[src/rtl/exp_fifo.sv]
// exp_fifo: expected-payload FIFO with registered full/empty and extra-bit wrap pointers
module exp_fifo #(
  parameter int WIDTH = 8,
  parameter int DEPTH = 4
) (
  input  logic             clk,
  input  logic             rst_n,
  input  logic             push,
  input  logic             pop,
  input  logic [WIDTH-1:0] din,
  output logic [WIDTH-1:0] dout,
  output logic             full,
  output logic             empty
);
  localparam int AW = $clog2(DEPTH);
  logic [WIDTH-1:0] mem [DEPTH];
  logic [AW:0] wptr, rptr, wnext, rnext;
  logic do_push, do_pop;
  assign do_push = push && !full;
  assign do_pop  = pop && !empty;
  assign wnext   = wptr + {{AW{1'b0}}, do_push};
  assign rnext   = rptr + {{AW{1'b0}}, do_pop};
  assign dout    = mem[rptr[AW-1:0]];
  // pointer and flag registers; flags derive from the next pointers so they stay registered
  always_ff @(posedge clk or negedge rst_n) begin
    if (!rst_n) begin
      wptr  <= '0;
      rptr  <= '0;
      full  <= 1'b0;
      empty <= 1'b1;
    end else begin
      wptr  <= wnext;
      rptr  <= rnext;
      full  <= (wnext[AW] != rnext[AW]) && (wnext[AW-1:0] == rnext[AW-1:0]);
      empty <= wnext == rnext;
    end
  end
  // storage write; contents need no reset since empty masks them
  always_ff @(posedge clk) begin
    if (do_push) mem[wptr[AW-1:0]] <= din;
  end
endmodule

[config.mk]
export PLATFORM = ihp-sg13g2
export DESIGN_NAME = exp_fifo
export DESIGN_NICKNAME = d
export VERILOG_FILES = /design/src/rtl/exp_fifo.sv
export SDC_FILE = /design/constraint.sdc
export NUM_CORES = 1
export LEC_CHECK = 0
export BUFFER_PORTS_ARGS = -buffer_cell sg13g2_buf_4
export CORE_UTILIZATION = 57
export CTS_CLUSTER_SIZE = 7
export DETAILED_ROUTE_END_ITERATION = 8
export GPL_ROUTABILITY_DRIVEN = 0
export GPL_TIMING_DRIVEN = 0
export PLACE_DENSITY = 0.81
export SLEW_MARGIN = 5
export SYNTH_ARGS = -nofsm -noshare
export SYNTH_HDL_FRONTEND = slang
export SYNTH_SLANG_ARGS = --single-unit
[constraint.sdc]
create_clock -name clk -period 1.4 [get_ports clk]
set_clock_uncertainty 0.2 [all_clocks]
set_input_delay 0 -clock clk [delete_from_list [all_inputs] [get_ports clk]]
set_output_delay 0 -clock clk [all_outputs]
set_load 0.01 [all_outputs]
[ihp-sg13g2_excerpts/config.mk]
# From ihp-sg13g2/config.mk (excerpt)
# A value set with ?= is a default, which the design's own settings replace.
export DONT_USE_CELLS += \
sg13g2_lgcp_1 \
sg13g2_sighold \
sg13g2_slgcp_1 \
sg13g2_dfrbp_2
export CORE_MARGIN ?= 17.5
export PLACE_DENSITY ?= 0.65
export MIN_ROUTING_LAYER    ?= Metal2
export MAX_ROUTING_LAYER    ?= Metal5
[ihp-sg13g2_excerpts/tech.lef]
# From ihp-sg13g2/lef/sg13g2_tech.lef (excerpt)
LAYER Metal2
  TYPE ROUTING ;
  DIRECTION VERTICAL ;
  PITCH 0.48 ;
  WIDTH 0.20 ;
END Metal2
LAYER Metal3
  TYPE ROUTING ;
  DIRECTION HORIZONTAL ;
  PITCH 0.42 ;
  WIDTH 0.20 ;
END Metal3
LAYER Metal4
  TYPE ROUTING ;
  DIRECTION VERTICAL ;
  PITCH 0.48 ;
  WIDTH 0.20 ;
END Metal4
LAYER Metal5
  TYPE ROUTING ;
  DIRECTION HORIZONTAL ;
  PITCH 0.42 ;
  WIDTH 0.20 ;
END Metal5
# From ihp-sg13g2/lef/sg13g2_stdcell.lef (excerpt)
SITE CoreSite
  CLASS CORE ;
  SIZE 0.48 BY 3.78 ;
END CoreSite
[ihp-sg13g2_excerpts/setRC.tcl]
# From ihp-sg13g2/setRC.tcl (excerpt)
# Resistance in kohm and capacitance in pF, per um of wire. Final timing uses extracted values instead.
set_layer_rc -layer Metal2 -resistance 2.53519E-03 -capacitance 1.69121E-04
set_layer_rc -layer Metal3 -resistance 1.54329E-03 -capacitance 1.82832E-04
set_layer_rc -layer Metal4 -resistance 6.31424E-04 -capacitance 1.66454E-04
set_layer_rc -layer Metal5 -resistance 6.84051E-04 -capacitance 8.57431E-05
set_wire_rc -signal -resistance 2.07259E-03 -capacitance 1.73072E-04
set_wire_rc -clock -resistance 2.48603E-03 -capacitance 1.44812E-04
[ihp-sg13g2_excerpts/cells.lib]
/* Excerpt of the cell library that the flow read, with its values unchanged. Cells: for some kinds
   of gate, the type with the most instances after synthesis of run 1. It also covers part of the
   worst setup path after synthesis of run 1. Delay tables are given for some arcs of that path, cut
   to the rows and columns near its slews and loads. Of an arc's conditions, only those that set its
   delay on the path are kept. The other tables are samples, cut to their first index points. Other
   cells, attributes and tables are omitted. */
/* ihp-sg13g2/lib/sg13g2_stdcell_typ_1p20V_25C.lib */
library (sg13g2_stdcell_typ_1p20V_25C) {
  delay_model : table_lookup;
  capacitive_load_unit (1,pf);
  leakage_power_unit : "1pW";
  time_unit : "1ns";
  voltage_unit : "1V";
  input_threshold_pct_fall : 50;
  input_threshold_pct_rise : 50;
  nom_temperature : 25;
  nom_voltage : 1.2;
  output_threshold_pct_fall : 50;
  output_threshold_pct_rise : 50;
  slew_lower_threshold_pct_fall : 20;
  slew_lower_threshold_pct_rise : 20;
  slew_upper_threshold_pct_fall : 80;
  slew_upper_threshold_pct_rise : 80;
  operating_conditions (sg13g2_stdcell_typ_1p20V_25C) {
    process : 1;
    temperature : 25;
    voltage : 1.2;
  }
  lu_table_template (TIMING_DELAY_7x7ds1) {
    variable_1 : input_net_transition;
    variable_2 : total_output_net_capacitance;
  }
  power_lut_template (passive_POWER_7x1ds1) {
    variable_1 : input_transition_time;
  }
  cell (sg13g2_a21o_1) {
    area : 12.7008;
    pin (X) {
      direction : "output";
      function : "((A1*A2)+B1)";
      timing () {
        related_pin : "A2";
        timing_sense : positive_unate;
        timing_type : combinational;
        when : "!B1";
        cell_fall (TIMING_DELAY_7x7ds1) {
          index_1 ("0.0186, 0.0966");
          index_2 ("0.001, 0.0234, 0.039");
          values ( \
            "0.100553, 0.165033, 0.201213", \
            "0.131804, 0.196942, 0.23306" \
          );
        }
      }
    }
    pin (A1) {
      direction : "input";
      capacitance : 0.00271758;
      rise_capacitance : 0.00270998;
      fall_capacitance : 0.00272519;
    }
    pin (A2) {
      direction : "input";
      capacitance : 0.00280734;
      rise_capacitance : 0.00285139;
      fall_capacitance : 0.00276328;
    }
    pin (B1) {
      direction : "input";
      capacitance : 0.00263163;
      rise_capacitance : 0.00269596;
      fall_capacitance : 0.00256731;
    }
  }
  cell (sg13g2_a221oi_1) {
    area : 14.5152;
    pin (Y) {
      direction : "output";
      function : "!((A1*A2)+(B1*B2)+C1)";
      timing () {
        related_pin : "A1";
        timing_sense : negative_unate;
        timing_type : combinational;
        when : "(A2 * B1 * !B2 * !C1)";
        cell_rise (TIMING_DELAY_7x7ds1) {
          index_1 ("0.0186, 0.0966");
          index_2 ("0.001, 0.0234");
          values ( \
            "0.10679, 0.30735", \
            "0.135137, 0.3378" \
          );
        }
      }
    }
    pin (A1) {
      direction : "input";
      capacitance : 0.00296655;
      rise_capacitance : 0.00294125;
      fall_capacitance : 0.00299185;
    }
    pin (A2) {
      direction : "input";
      capacitance : 0.00300247;
      rise_capacitance : 0.00305076;
      fall_capacitance : 0.00295419;
    }
    pin (B1) {
      direction : "input";
      capacitance : 0.00292453;
      rise_capacitance : 0.00291621;
      fall_capacitance : 0.00293285;
    }
    pin (B2) {
      direction : "input";
      capacitance : 0.00302059;
      rise_capacitance : 0.00308525;
      fall_capacitance : 0.00295594;
    }
    pin (C1) {
      direction : "input";
      capacitance : 0.0028559;
      rise_capacitance : 0.00293337;
      fall_capacitance : 0.00277843;
    }
  }
  cell (sg13g2_buf_4) {
    area : 14.5152;
    pin (X) {
      direction : "output";
      function : "A";
      timing () {
        related_pin : "A";
        timing_sense : positive_unate;
        timing_type : combinational;
        cell_fall (TIMING_DELAY_7x7ds1) {
          index_1 ("0.0186, 0.0966");
          index_2 ("0.001, 0.0936");
          values ( \
            "0.0624446, 0.126646", \
            "0.0998451, 0.165055" \
          );
        }
      }
    }
    pin (A) {
      direction : "input";
      capacitance : 0.00370215;
      rise_capacitance : 0.0038592;
      fall_capacitance : 0.00354511;
    }
  }
  cell (sg13g2_dfrbpq_1) {
    area : 48.9888;
    cell_leakage_power : 510.516;
    pin (Q) {
      direction : "output";
      function : "IQ";
      timing () {
        related_pin : "CLK";
        timing_sense : non_unate;
        timing_type : rising_edge;
        cell_rise (TIMING_DELAY_7x7ds1) {
          index_1 ("0.0186, 0.0966");
          index_2 ("0.001, 0.0234, 0.039");
          values ( \
            "0.156312, 0.221556, 0.264872", \
            "0.193883, 0.259702, 0.303134" \
          );
        }
      }
    }
    pin (CLK) {
      direction : "input";
      capacitance : 0.00276968;
      rise_capacitance : 0.00296935;
      fall_capacitance : 0.00253673;
      internal_power () {
        rise_power (passive_POWER_7x1ds1) {
          index_1 ("0.0186, 0.0966");
          values ( \
            "0.0110468, 0.0106605" \
          );
        }
      }
    }
    pin (D) {
      direction : "input";
      capacitance : 0.00141962;
      rise_capacitance : 0.00140953;
      fall_capacitance : 0.00142972;
    }
    pin (RESET_B) {
      direction : "input";
      capacitance : 0.00508666;
      rise_capacitance : 0.00509659;
      fall_capacitance : 0.00507838;
    }
    ff (IQ,IQN) {
      clear : "RESET_B'";
      clocked_on : "CLK";
      next_state : "D";
    }
  }
  cell (sg13g2_inv_1) {
    area : 5.4432;
    cell_leakage_power : 63.0032;
    pin (Y) {
      direction : "output";
      function : "!(A)";
    }
    pin (A) {
      direction : "input";
      capacitance : 0.00286745;
      rise_capacitance : 0.0029192;
      fall_capacitance : 0.00281571;
    }
  }
  cell (sg13g2_mux2_1) {
    area : 18.144;
    cell_leakage_power : 246.339;
    pin (X) {
      direction : "output";
      function : "(!S*A0)+(S*A1)";
    }
    pin (A0) {
      direction : "input";
      capacitance : 0.00278055;
      rise_capacitance : 0.00282301;
      fall_capacitance : 0.00273808;
    }
    pin (A1) {
      direction : "input";
      capacitance : 0.00288461;
      rise_capacitance : 0.0029269;
      fall_capacitance : 0.00284232;
    }
    pin (S) {
      direction : "input";
      capacitance : 0.00505031;
      rise_capacitance : 0.00509659;
      fall_capacitance : 0.00500403;
    }
  }
  cell (sg13g2_nand3b_1) {
    area : 12.7008;
    pin (Y) {
      direction : "output";
      function : "!(!A_N*B*C)";
      timing () {
        related_pin : "B";
        timing_sense : negative_unate;
        timing_type : combinational;
        cell_fall (TIMING_DELAY_7x7ds1) {
          index_1 ("0.0186, 0.0966");
          index_2 ("0.001, 0.0234");
          values ( \
            "0.0562315, 0.19242", \
            "0.0810279, 0.225939" \
          );
        }
      }
    }
    pin (A_N) {
      direction : "input";
      capacitance : 0.00222256;
      rise_capacitance : 0.00225252;
      fall_capacitance : 0.00219259;
    }
    pin (B) {
      direction : "input";
      capacitance : 0.00297309;
      rise_capacitance : 0.00307879;
      fall_capacitance : 0.00286738;
    }
    pin (C) {
      direction : "input";
      capacitance : 0.00298984;
      rise_capacitance : 0.00311115;
      fall_capacitance : 0.00286853;
    }
  }
  cell (sg13g2_or3_1) {
    area : 12.7008;
    pin (X) {
      direction : "output";
      function : "(A+B+C)";
      timing () {
        related_pin : "C";
        timing_sense : positive_unate;
        timing_type : combinational;
        cell_fall (TIMING_DELAY_7x7ds1) {
          index_1 ("0.0186, 0.0966, 0.174");
          index_2 ("0.001, 0.0234");
          values ( \
            "0.11264, 0.18736", \
            "0.141305, 0.216676", \
            "0.164365, 0.241043" \
          );
        }
      }
    }
    pin (A) {
      direction : "input";
      capacitance : 0.00259423;
      rise_capacitance : 0.00260481;
      fall_capacitance : 0.00258366;
    }
    pin (B) {
      direction : "input";
      capacitance : 0.00252763;
      rise_capacitance : 0.00256438;
      fall_capacitance : 0.00249088;
    }
    pin (C) {
      direction : "input";
      capacitance : 0.00240308;
      rise_capacitance : 0.00249939;
      fall_capacitance : 0.00230678;
    }
  }
  cell (sg13g2_xnor2_1) {
    area : 14.5152;
    cell_leakage_power : 194.767;
    pin (Y) {
      direction : "output";
      function : "!(A^B)";
    }
    pin (A) {
      direction : "input";
      capacitance : 0.00562179;
      rise_capacitance : 0.00565498;
      fall_capacitance : 0.0055886;
    }
    pin (B) {
      direction : "input";
      capacitance : 0.00508831;
      rise_capacitance : 0.00510961;
      fall_capacitance : 0.00506701;
    }
  }
}
# Word-level counts from Yosys, hierarchy flattened

Memory sizes are Yosys's and may differ from the RTL's.
Index checks and enable logic that the tools add are counted.
Widths: inputs -> output; s select.

Bits in registers: 8
RAM bits: 32
Bits of input ports: 12
Logic and storage cells: 17
Memories: 1

Memory list:

| name | depth | bits a word | read ports | clocked after memory_dff | wr ports | line | text |
|---|---|---|---|---|---|---|---|
| mem  | 4     | 8           | 1          | 0                        | 1        | 16   | `logic [WIDTH-1:0] mem [DEPTH];` |

$add $sub $neg: 2
Equality and inequality tests: 3
Muxes and demuxes: 2
Reduce and logical (&&, ||, !) cells: 5

Operators by type and width:

| kind              | number |
|---|---|
| $add 3x1->3       | 2 |
| $eq 3x3->1        | 1 |
| $logic_and 1x1->1 | 3 |
| $eq 2x2->1        | 1 |
| $logic_not 1->1   | 2 |
| $mux 1            | 2 |
| $ne 1x1->1        | 1 |

# Longest topological paths before layout

Gate-level depths: netlist of run 1.

Depth after elaboration: 5
Gate-level depth with buffers: 5

# Least setup slack after synthesis of run 1

Ideal clock, no wire load.

Path type: register -> register
Start point: register wptr[0]
End point: register full
Library setup time: 138 ps
Data arrival time: 785 ps
Required time: 1062 ps
Setup slack: 277 ps
Stages on the path, launching flop included: 6
Path buffers: 1
Cells stage by stage: dfrbpq_1 -> nand3b_1 -> buf_4 -> or3_1 -> a21o_1 -> a221oi_1

Longest elaborated chain between the ends: 3
Elaborated cells between the ends (all ways): 4

RTL lines:

| what                                            | line | text |
|---|---|---|
| from (decl)                                     | 17   | `logic [AW:0] wptr, rptr, wnext, rnext;` |
| from (signal assigned)                          | 32   | `wptr <= wnext;` |
| $add 3x1->3 *                                   | 21   | `assign wnext = wptr + {{AW{1'b0}}, do_push};` |
| $eq 2x2->1 / $ne 1x1->1 (equally long branches) | 34   | `full <= (wnext[AW] != rnext[AW]) && (wnext[AW-1:0] == rnext[AW-1:0]);` |
| $logic_and 1x1->1 *                             | 34   |  |
| to (signal assigned)                            | 34   |  |
| to (decl)                                       | 12   | `output logic full,` |

Mark *: on every way between the ends. The rest lies on a longest branch, timed or not.

# Final worst setup path of run 1

Start point: register rptr[0]
End point: register full

Longest elaborated chain between the ends: 3
Elaborated cells between the ends (all ways): 4

RTL lines:

| what                                            | line | text |
|---|---|---|
| from (decl)                                     | 17   |  |
| from (signal assigned)                          | 33   | `rptr <= rnext;` |
| $add 3x1->3 *                                   | 22   | `assign rnext = rptr + {{AW{1'b0}}, do_pop};` |
| $eq 2x2->1 / $ne 1x1->1 (equally long branches) | 34   |  |
| $logic_and 1x1->1 *                             | 34   |  |

Marks and branches as above.

# The excerpt's cells in the synthesized netlist of run 1

Cells by type:

| library cell     | number | total area (um2) |
|---|---|---|
| dfrbpq_1         | 40     | 1959.6 |
| mux2_1           | 32     | 580.6 |
| xnor2_1          | 4      | 58.1 |
| inv_1            | 4      | 21.8 |
| a221oi_1         | 1      | 14.5 |
| buf_4            | 1      | 14.5 |
| a21o_1           | 1      | 12.7 |
| nand3b_1         | 1      | 12.7 |
| or3_1            | 1      | 12.7 |
| other types (14) | 30     | 595.1 |
| total            | 115    | 3282.2 |

# Cell delays on the worst setup path before layout of run 1

Ideal clock, no wire load.

Path type: register -> register
Launch clock arrival: 0.0000 ns

Arc by arc:

| library cell | timing arc | edge in and out | input transition (ns) | fanout | output load (pF) | cell delay (ns) | arrival at the output (ns) |
|---|---|---|---|---|---|---|---|
| dfrbpq_1     | CLK -> Q   | rise -> rise    | 0.0000                | 4      | 0.0203           | 0.2034          | 0.2034 |
| nand3b_1     | B -> Y     | rise -> fall    | 0.0912                | 1      | 0.0036           | 0.0957          | 0.2991 |
| buf_4        | A -> X     | fall -> fall    | 0.0639                | 5      | 0.0214           | 0.0985          | 0.3976 |
| or3_1        | C -> X     | fall -> fall    | 0.0326                | 3      | 0.0085           | 0.1430          | 0.5405 |
| a21o_1       | A2 -> X    | fall -> fall    | 0.0508                | 2      | 0.0058           | 0.1274          | 0.6680 |
| a221oi_1     | A1 -> Y    | fall -> rise    | 0.0362                | 1      | 0.0014           | 0.1169          | 0.7848 |

Data arrival time: 0.7848 ns
Required time: 1.0617 ns
Setup slack: 0.2769 ns

==> results of run 1 <==
==> routing by layer <==
metal	wire, µm	up-vias	part of all wire [%]
Metal1	-	581	-
Metal5	0	-	0
Metal3	2040	11	43
Metal2	2630	464	56
Metal4	42	0	0.89
==> cell type report <==
type / count / share of cell area, %
inverters: 5 / 0.700
clock buffers: 9 / 3.15
repair buffers: 35 / 12.3
multi-input cells: 66 / 29.0
tie cells: 32 / 5.60
flip-flops and latches: 40 / 47.2
plain buffers: 3 / 2.01
==> cell usage after synthesis, drive strengths merged <==
library cell | count | area share, %
tiehi | 1 | 0.22
inv | 5 | 0.88
xor2 | 4 | 1.8
mux2 | 32 | 18
nand4 | 2 | 0.66
nand3 | 2 | 0.55
dfrbpq | 40 | 60
nor3 | 2 | 1.0
a221oi | 1 | 0.44
or2 | 1 | 0.28
xnor2 | 4 | 1.8
nand2b | 1 | 0.44
nor2 | 2 | 0.66
nand2 | 3 | 0.66
mux4 | 8 | 9.3
or3 | 1 | 0.39
o21ai | 1 | 0.28
a21o | 1 | 0.39
buf | 3 | 2.5
nand3b | 1 | 0.39
==> report_power, final <==
part	internal, mW	total, mW	switching, mW
logic	1.05	1.63	0.577
registers	2.32	2.52	0.200
clock network	0.235	0.479	0.244
total	3.61	4.63	1.02
==> state kept, by name, indices dropped and copies added, names as in the netlist <==
| signal | cells |
|---|---|
| empty | 1 |
| full | 1 |
| mem | 32 |
| rptr | 3 |
| wptr | 3 |
==> cell families after synthesis <==
| group | Yosys count | synth area share, % |
|---|---|---|
| AOI/OAI and AO/OA | 3 | 1.11 |
| DFF | 40 | 59.7 |
| other | 1 | 0.221 |
| xor gates and xnor gates | 8 | 3.54 |
| buffers and inverters | 8 | 3.43 |
| and+or+nand+nor | 15 | 5.03 |
| muxes | 40 | 27.0 |
==> timing repair <==
item / CTS / global route
pin swaps: 1 / 1
setup endpoints to repair: 9 / 1
hold endpoints to repair: 48 / 0
gates resized for setup: 2 / 0
gates cloned: 0 / 0
setup buffers: 1 / 0
hold buffers: 11 / 0
==> stage by stage <==
| stage | setup slack (ps) | setup TNS, ps |
|---|---|---|
| global placement | 163 | 0 |
| global route | 8.48 | 0 |
| floorplan | 277 | 0 |
| detailed placement | -87.9 | -140 |
| finish | 80.9 | 0 |
| CTS | 74.6 | 0 |
==> final timing paths <==
check,startpoint,to,cells after the start
setup reg to reg,rptr[0],full,5
hold reg to reg,mem[1][7],mem[1][7],1
setup / recovery,rptr[0],full,5
min in group asynchronous,rst_n,empty,2
max in group asynchronous,rst_n,full,2
hold / removal,mem[1][7],mem[1][7],1
==> critical path: cells and delay by family (launching register included) <==
kind | cells | cell delay, ps
buf+inv | 2 | 290
xor+xnor | 1 | 240
flops | 1 | 200
compound gates | 1 | 150
simple gates | 1 | 90
==> out/results.ini, run 1 <==
[run_status]
status = finished clean

[sta]
rsz0062_at_grt = no
setup_viol = 0
drv_fanout = 0
fmax_mhz = 758
maxSlewViolCount = 0
post-route-min-period_ps = 1320
worst_pin_slew_ps = 460
fin_crit_sh_pct = 94.2
timing.hold.ws_ps = 122
slew_headroom_pct = 81.7
report.final.hold_viol_count = 0

[routing]
viasPerCell = 5.56
vias = 1056
wl_per_cell_um = 24.8
postRouteAntennaNets = 0
wl_um = 4710
drtIter0Drc = 35
drc = 0
drtPass1Iterations = 4

[power_and_ir_drop]
power.density_nw_per_um2 = 1120
leakage_nw = 114
ir_drop_v = 0.00805
p_total_mw = 4.63

[layout]
final_nets = 204
drive_gt1_share_pct = 21.6
stdcell_area_um2 = 4150
final_cell_mix = 40 x dfrbpq_1, 32 x mux2_1, 32 x tiehi
nFillCells = 202
instances_no_fill = 190
multi_input_area_um2 = 1200
syn_to_final_growth_pct = 26.4
final_core_util_pct = 76.6
antenna_cells = 0
regArea_um2 = 1960
layout_commonest_cell = dfrbpq_1

[global_route]
grt_pass1_wl_um = 7590
grt_max_degree = 9
grt.metal3_usage_pct = 9.10
gr-max-usage-layer = Metal2
track_usage_pct = 5.81
use_metal4_pct = 0
grt_pass1_vias = 1178
grt.metal2_usage_pct = 14.9
antenna_found_initial = 0
globalRouteOverflowTotal = 0

[worst_setup_path]
crit_slowest_cell = xor2_1
crit_fanout = 8
cp_slowest_stage_delay_ps = 240
crit_type = flop to flop
cp-end-kind = flop
cp-start-kind = flop
path_cells = buf_8 -> buf_2 -> xor2_1 -> nand2_1 -> a221oi_1
required_ps = 1280
arrival_ps = 1200
r2r_slack_ps = 80

[floorplan]
start_util_pct = 60.6
die_area_um2 = 12300
coreArea_um2 = 5410
tap_cells = 0
die_y_um = 111
row_count = 19
die_w_um = 111
ioPinCount = 22

[yosys]
syn_avg_cell_area_um2 = 28.5
ys_ff_latch = 40
yosys_warnings = 1
synth_cell_types = 23
ys_seq_area_share_pct = 59.7
netlist_instances = 115
syn_area_um2 = 3280

[clock_tree]
clk_pin_slew_worst_paths_ps = 40
cts.sink_count = 40
cts_buffers = 9
cts-root-buf = buf_4
htree_num_levels = 3
cts_tree = built
insertion_delay_ps = 220
clock_path_buffers = 2

[place]
io_buffers = 21
hpwl_um = 3340
place_area_um2 = 3830
dp_cells = 169

[run]
drv_cap = 0

[min_path]
hold_class = flop to flop

Power figures use the tool's default switching activity.
==> run 2, diff against run 1 <==
Settings changed: MAX_ROUTING_LAYER from default to Metal4.
==> run 2 against run 1 <==
Global-route usage rose by 2.3 points. Combinational power barely moved. Non-clock buffer count did not move. Maximum frequency rose by 0.58%. Largest cell class unchanged. Worst hold slack barely moved. Critical path depth did not move. Highest routed layer unchanged.
==> out/results.ini, run 2 (synthesis results as in run 1) <==
[sta]
maxSlewViolCount = 0  ; unchanged
slew_headroom_pct = 82.2  ; +0.51 points
post-route-min-period_ps = 1310  ; -7.64 ps
worst_pin_slew_ps = 447  ; -12.8 ps
rsz0062_at_grt = no
fmax_mhz = 763  ; +0.58%
drv_fanout = 0  ; unchanged
fin_crit_sh_pct = 93.7  ; -0.55 points
report.final.hold_viol_count = 0  ; unchanged
setup_viol = 0  ; unchanged

[min_path]
hold_start = mem[1][7]
worstHoldEndpoint = mem[1][7]
hold_class = flop to flop
whs_path_depth = 1  ; unchanged

[worst_setup_path]
required_ps = 1300  ; +20 ps
crit_fanout = 8  ; unchanged
r2r_slack_ps = 90  ; about the same
arrival_ps = 1210  ; about the same
cp_slowest_stage_delay_ps = 240  ; about the same
cp-end-kind = flop
critPathBufInv = 2  ; unchanged
path_cells = buf_8 -> buf_2 -> xor2_1 -> xnor2_1 -> nand4_1
path_delay_family = XOR/XNOR gates
crit_slowest_cell = xor2_1
reg2reg_from = rptr[0]
reg2reg_to = empty
worstRegToRegCells = 5  ; unchanged
cp-start-kind = flop
startpoint = rptr[0]
crit_type = flop to flop

[clock_tree]
cts_tree = built
cts.sink_count = 40  ; unchanged
clock_path_buffers = 2  ; unchanged
clk_pin_slew_worst_paths_ps = 40  ; about the same
htree_num_levels = 3  ; unchanged
cts_buffers = 9  ; unchanged
insertion_delay_ps = 220  ; about the same
cts-root-buf = buf_4

[place]
hpwl_um = 3340  ; unchanged
dp_cells = 169  ; unchanged
place_area_um2 = 3830  ; unchanged
io_buffers = 21  ; unchanged

[global_route]
grt_pass1_wl_um = 7600  ; +0.11%
grt_max_degree = 9  ; unchanged
grt_pass1_vias = 1191  ; +1.1%
track_usage_pct = 8.10  ; +2.3 points
antenna_found_initial = 0  ; unchanged
globalRouteOverflowTotal = 0  ; unchanged

[layout]
final_core_util_pct = 76.6  ; unchanged
instances_no_fill = 190  ; unchanged
antenna_cells = 0  ; unchanged
nFillCells = 202  ; unchanged
largest_reg_flops = 32  ; unchanged
final_nets = 204  ; unchanged
syn_to_final_growth_pct = 26.4  ; unchanged
final_cell_mix = 40 x dfrbpq_1, 32 x mux2_1, 32 x tiehi
drive_gt1_share_pct = 21.6  ; unchanged
multi_input_area_um2 = 1200  ; unchanged
layout_commonest_cell = dfrbpq_1
regArea_um2 = 1960  ; unchanged
stdcell_area_um2 = 4150  ; unchanged

[routing]
drtPass1Iterations = 4  ; unchanged
postRouteAntennaNets = 0  ; unchanged
drt-metal2-wl_um = 2620  ; -0.19%
vias = 1050  ; -0.57%
drtIter0Drc = 35  ; unchanged
wl_metal4_um = 14  ; -67%
viasPerCell = 5.53  ; -0.57%
wl_per_cell_um = 24.7  ; -0.38%
wl_metal3_um = 2060  ; +0.74%
wl_um = 4690  ; -0.38%
drc = 0  ; unchanged

[floorplan]
ioPinCount = 22  ; unchanged
row_count = 19  ; unchanged
die_y_um = 111  ; unchanged
die_w_um = 111  ; unchanged
coreArea_um2 = 5410  ; unchanged
die_area_um2 = 12300  ; unchanged
start_util_pct = 60.6  ; unchanged
tap_cells = 0  ; unchanged

[power_and_ir_drop]
pwr-share-comb_pct = 35.2  ; about the same
p_seq_share_pct = 54.5  ; about the same
clkPwrFrac_pct = 10.3  ; about the same
switchingPower_mw = 1.02  ; -0.17%
power.density_nw_per_um2 = 1120  ; about the same
ir_drop_v = 0.00802  ; -0.32%
intPower_mw = 3.61  ; about the same
p_total_mw = 4.63  ; about the same
swShare_pct = 22.0  ; -0.029 points
leakage_nw = 114  ; unchanged

[run]
drv_cap = 0  ; unchanged

[run_status]
status = finished clean

[run 2: cell counts in the layout (fill, tap and decap cells not counted)]
No cell type changed its count.
[run 2: final cells by class]
class                           count  area share, %
Tie cell                           32           5.60
Inverter                            5          0.700
Clock buffer                        9           3.15
Sequential cell                    40           47.2
Buffer                              3           2.01
Multi-Input combinational cell     66           29.0
Timing Repair Buffer               35           12.3
[run 2: repair_timing]
action | CTS | global route
setup buffers | 1 | 0
cloned | 0 | 0
hold buffers | 11 | 0
pin swaps | 1 | 1
resized for setup | 2 | 0
endpoints found under the hold margin | 48 | 0
setup endpoints to repair | 9 | 1
[run 2: how the worst max path moves through the flow]
stage | slack [ps] | end | depth (start not counted)
after detailed placement | -90 | empty | 5
after CTS | 70 | empty | 5
final | 90 | empty | 5
after global routing | 8 | full | 5
after floorplan | 280 | full | 5
after global placement | 160 | mem[0][6] | 3
[run 2: power groups by stage]
| stage | logic (mW) | clock network [mW] | registers, mW |
|---|---|---|---|
| 4_1_cts | 1.65 | 0.491 | 2.53 |
| 3_3_place_gp | 1.55 | 0 | 2.52 |
| 6_report | 1.63 | 0.478 | 2.52 |
| 3_5_place_dp | 1.61 | 0 | 2.55 |
| 5_1_grt | 1.76 | 0.540 | 2.56 |
| 2_1_floorplan | 1.12 | 0 | 2.48 |
[run 2: metrics by stage]
step                setup slack (ps)  setup TNS [ps]  hold slack, ps
floorplan                        277               0            -103
global placement                 163               0            4.48
detailed placement             -87.9            -140            7.99
CTS                             74.6               0             124
global route                    8.44               0             126
finish                          88.6               0             122
[run 2: routing by layer]
metal	global-route usage, %	vias to the layer above	part of all wire, %
Metal3	9.10	8	44
Metal1	-	580	-
Metal4	0	0	0.30
Metal2	14.9	462	56
Metal5	-	-	0
==> run 3, diff against run 2 <==
Settings changed: CORE_ASPECT_RATIO from default to 1.2, CORE_MARGIN from default to 20.
Clock period 1.4 ns to 1.35 ns, I/O delays scaled along.
==> run 3 against run 2 <==
Sequential power rose by 4%. Via count rose by 3.1%. Largest cell class unchanged. Critical path depth fell by 2. Final cell count rose by 0.53%. Worst setup slack got worse by 28 ps. Clock power rose by 3%. Die area rose by 9.4%.
==> out/results.ini, run 3 (synthesis results as in run 1) <==
[run_status]
status = finished clean

[run]
drv_cap = 0  ; unchanged

[global_route]
grt_max_degree = 9  ; unchanged
track_usage_pct = 8.00  ; -0.10 points
globalRouteOverflowTotal = 0  ; unchanged
grt_pass1_wl_um = 8140  ; +7.1%
antenna_found_initial = 0  ; unchanged
grt_pass1_vias = 1214  ; +1.9%

[floorplan]
die_w_um = 109  ; -1.5%
tap_cells = 0  ; unchanged
row_count = 21  ; +2
coreArea_um2 = 5450  ; +0.67%
start_util_pct = 60.2  ; -0.40 points
die_area_um2 = 13500  ; +9.4%
ioPinCount = 22  ; unchanged
die_y_um = 123  ; +11%

[clock_tree]
cts_tree = built
insertion_delay_ps = 220  ; about the same
clk_pin_slew_worst_paths_ps = 40  ; about the same
clock_path_buffers = 2  ; unchanged
cts_buffers = 9  ; unchanged
cts.sink_count = 40  ; unchanged
cts-root-buf = buf_4
htree_num_levels = 3  ; unchanged

[power_and_ir_drop]
p_total_mw = 4.89  ; +5.6%
intPower_mw = 3.79  ; +5.0%
leakage_nw = 114  ; about the same
ir_drop_v = 0.00723  ; -9.9%
p_seq_share_pct = 53.8  ; -0.7 points
power.density_nw_per_um2 = 1170  ; +4.7%
switchingPower_mw = 1.10  ; +7.7%
swShare_pct = 22.5  ; +0.44 points
pwr-share-comb_pct = 36.2  ; +1.0 points
clkPwrFrac_pct = 10.0  ; -0.3 points

[routing]
wl_metal3_um = 1980  ; -3.5%
drc = 0  ; unchanged
postRouteAntennaNets = 0  ; unchanged
drtIter0Drc = 58  ; +66%
vias = 1083  ; +3.1%
drtPass1Iterations = 4  ; unchanged
viasPerCell = 5.67  ; +2.6%
wl_per_cell_um = 26.7  ; +8.2%
wl_um = 5100  ; +8.7%
drt-metal2-wl_um = 3080  ; +17%
wl_metal4_um = 40  ; +190%

[layout]
stdcell_area_um2 = 4190  ; +0.92%
final_cell_mix = 39 x dfrbpq_1, 32 x mux2_1, 32 x tiehi
layout_commonest_cell = dfrbpq_1
nFillCells = 214  ; +5.9%
syn_to_final_growth_pct = 27.5
largest_reg_flops = 32  ; unchanged
drive_gt1_share_pct = 22.0  ; +0.41 points
final_nets = 205  ; +0.49%
antenna_cells = 0  ; unchanged

[sta]
rsz0062_at_grt = no
report.final.hold_viol_count = 0  ; unchanged
fmax_mhz = 775  ; +1.7%
maxSlewViolCount = 0  ; unchanged
finalSetupTns_ps = 0  ; unchanged
setup_viol = 0  ; unchanged
drv_fanout = 0  ; unchanged
worst_pin_slew_ps = 480  ; +33.3 ps
post-route-min-period_ps = 1290  ; -21.5 ps
slew_headroom_pct = 80.8  ; -1.3 points
worst_slack_ps = 60.1  ; -28.5 ps
fin_crit_sh_pct = 95.5  ; +1.9 points

[place]
place_area_um2 = 3830  ; unchanged
io_buffers = 21  ; unchanged
hpwl_um = 3710  ; +11%
dp_slack_ps = -259  ; -171 ps

[worst_setup_path]
crit_type = flop to flop
reg2reg_from = full
path_cells = nand2b_2 -> nor3_2 -> mux2_1
path_delay_family = simple AND/OR/NAND/NOR gates
critPathBufInv = 0  ; -2
required_ps = 1250  ; -50 ps
arrival_ps = 1190  ; -20 ps
cp-start-kind = flop
crit_slowest_cell = nor3_2
crit_fanout = 8  ; unchanged
startpoint = full
cp_slowest_stage_delay_ps = 390  ; +150 ps
cp-end-kind = flop

[min_path]
hold_start = rptr[2]
hold_class = flop to flop

==> run 3: cell types whose count changed in the layout (fill, tap and decap cells not counted) <==
cell and delta:
buf_1 +1, buf_2 -2, buf_8 +2, dfrbpq_2 +1, dfrbpq_1 -1
==> run 3: path summary, 6_finish.rpt <==
check                      cells past startpoint  slack (ps)   endpoint
max in group asynchronous                      2         760      empty
max                                            3          60  mem[0][3]
max reg2reg                                    3          60  mem[0][3]
min in group asynchronous                      2         170    wptr[0]
min                                            1         100    rptr[2]
min reg2reg                                    1         100    rptr[2]
==> run 3: power groups by stage <==
stage / clock network (mW) / logic, mW / registers (mW)
detailed placement: 0 / 1.69 / 2.65
CTS: 0.504 / 1.76 / 2.63
global route: 0.542 / 1.89 / 2.67
finish: 0.490 / 1.77 / 2.63
floorplan: 0 / 1.16 / 2.57
global placement: 0 / 1.62 / 2.61
==> run 3: per-layer routing <==
metal	track usage [%]	vias to the layer above	part of all wire, %
Metal2	15.9	494	60
Metal4	0.177	0	0.78
Metal3	7.98	5	39
Metal5	-	-	0
Metal1	-	584	-
==> run 3: cell type report <==
| class | instances | area [µm²] | share of cell area [%] |
|---|---|---|---|
| tie cells | 32 | 232 | 5.55 |
| flip-flops and latches | 40 | 1960 | 46.9 |
| multi-input cells | 66 | 1200 | 28.7 |
| plain buffers | 3 | 83.5 | 1.99 |
| repair buffers | 36 | 546 | 13.0 |
| clock buffers | 9 | 131 | 3.12 |
| inverters | 5 | 29.0 | 0.694 |
==> run 3: through the flow <==
step	hold WS (ps)	util (%)	cells
2_1_floorplan	-103	-	146
3_3_place_gp	3.87	70.0	167
3_5_place_dp	7.28	70.2	169
4_1_cts	115	76.5	191
5_1_grt	120	76.8	191
6_report	104	76.8	191
==> run 3: timing repair <==
| action | 4_1_cts | 5_1_grt |
|---|---|---|
| setup buffers | 2 | 0 |
| hold buffers | 11 | 0 |
| pin swaps | 2 | 4 |
| setup endpoints to repair | 9 | 2 |
| hold endpoints to repair | 48 | 0 |
| gates resized for setup | 4 | 3 |
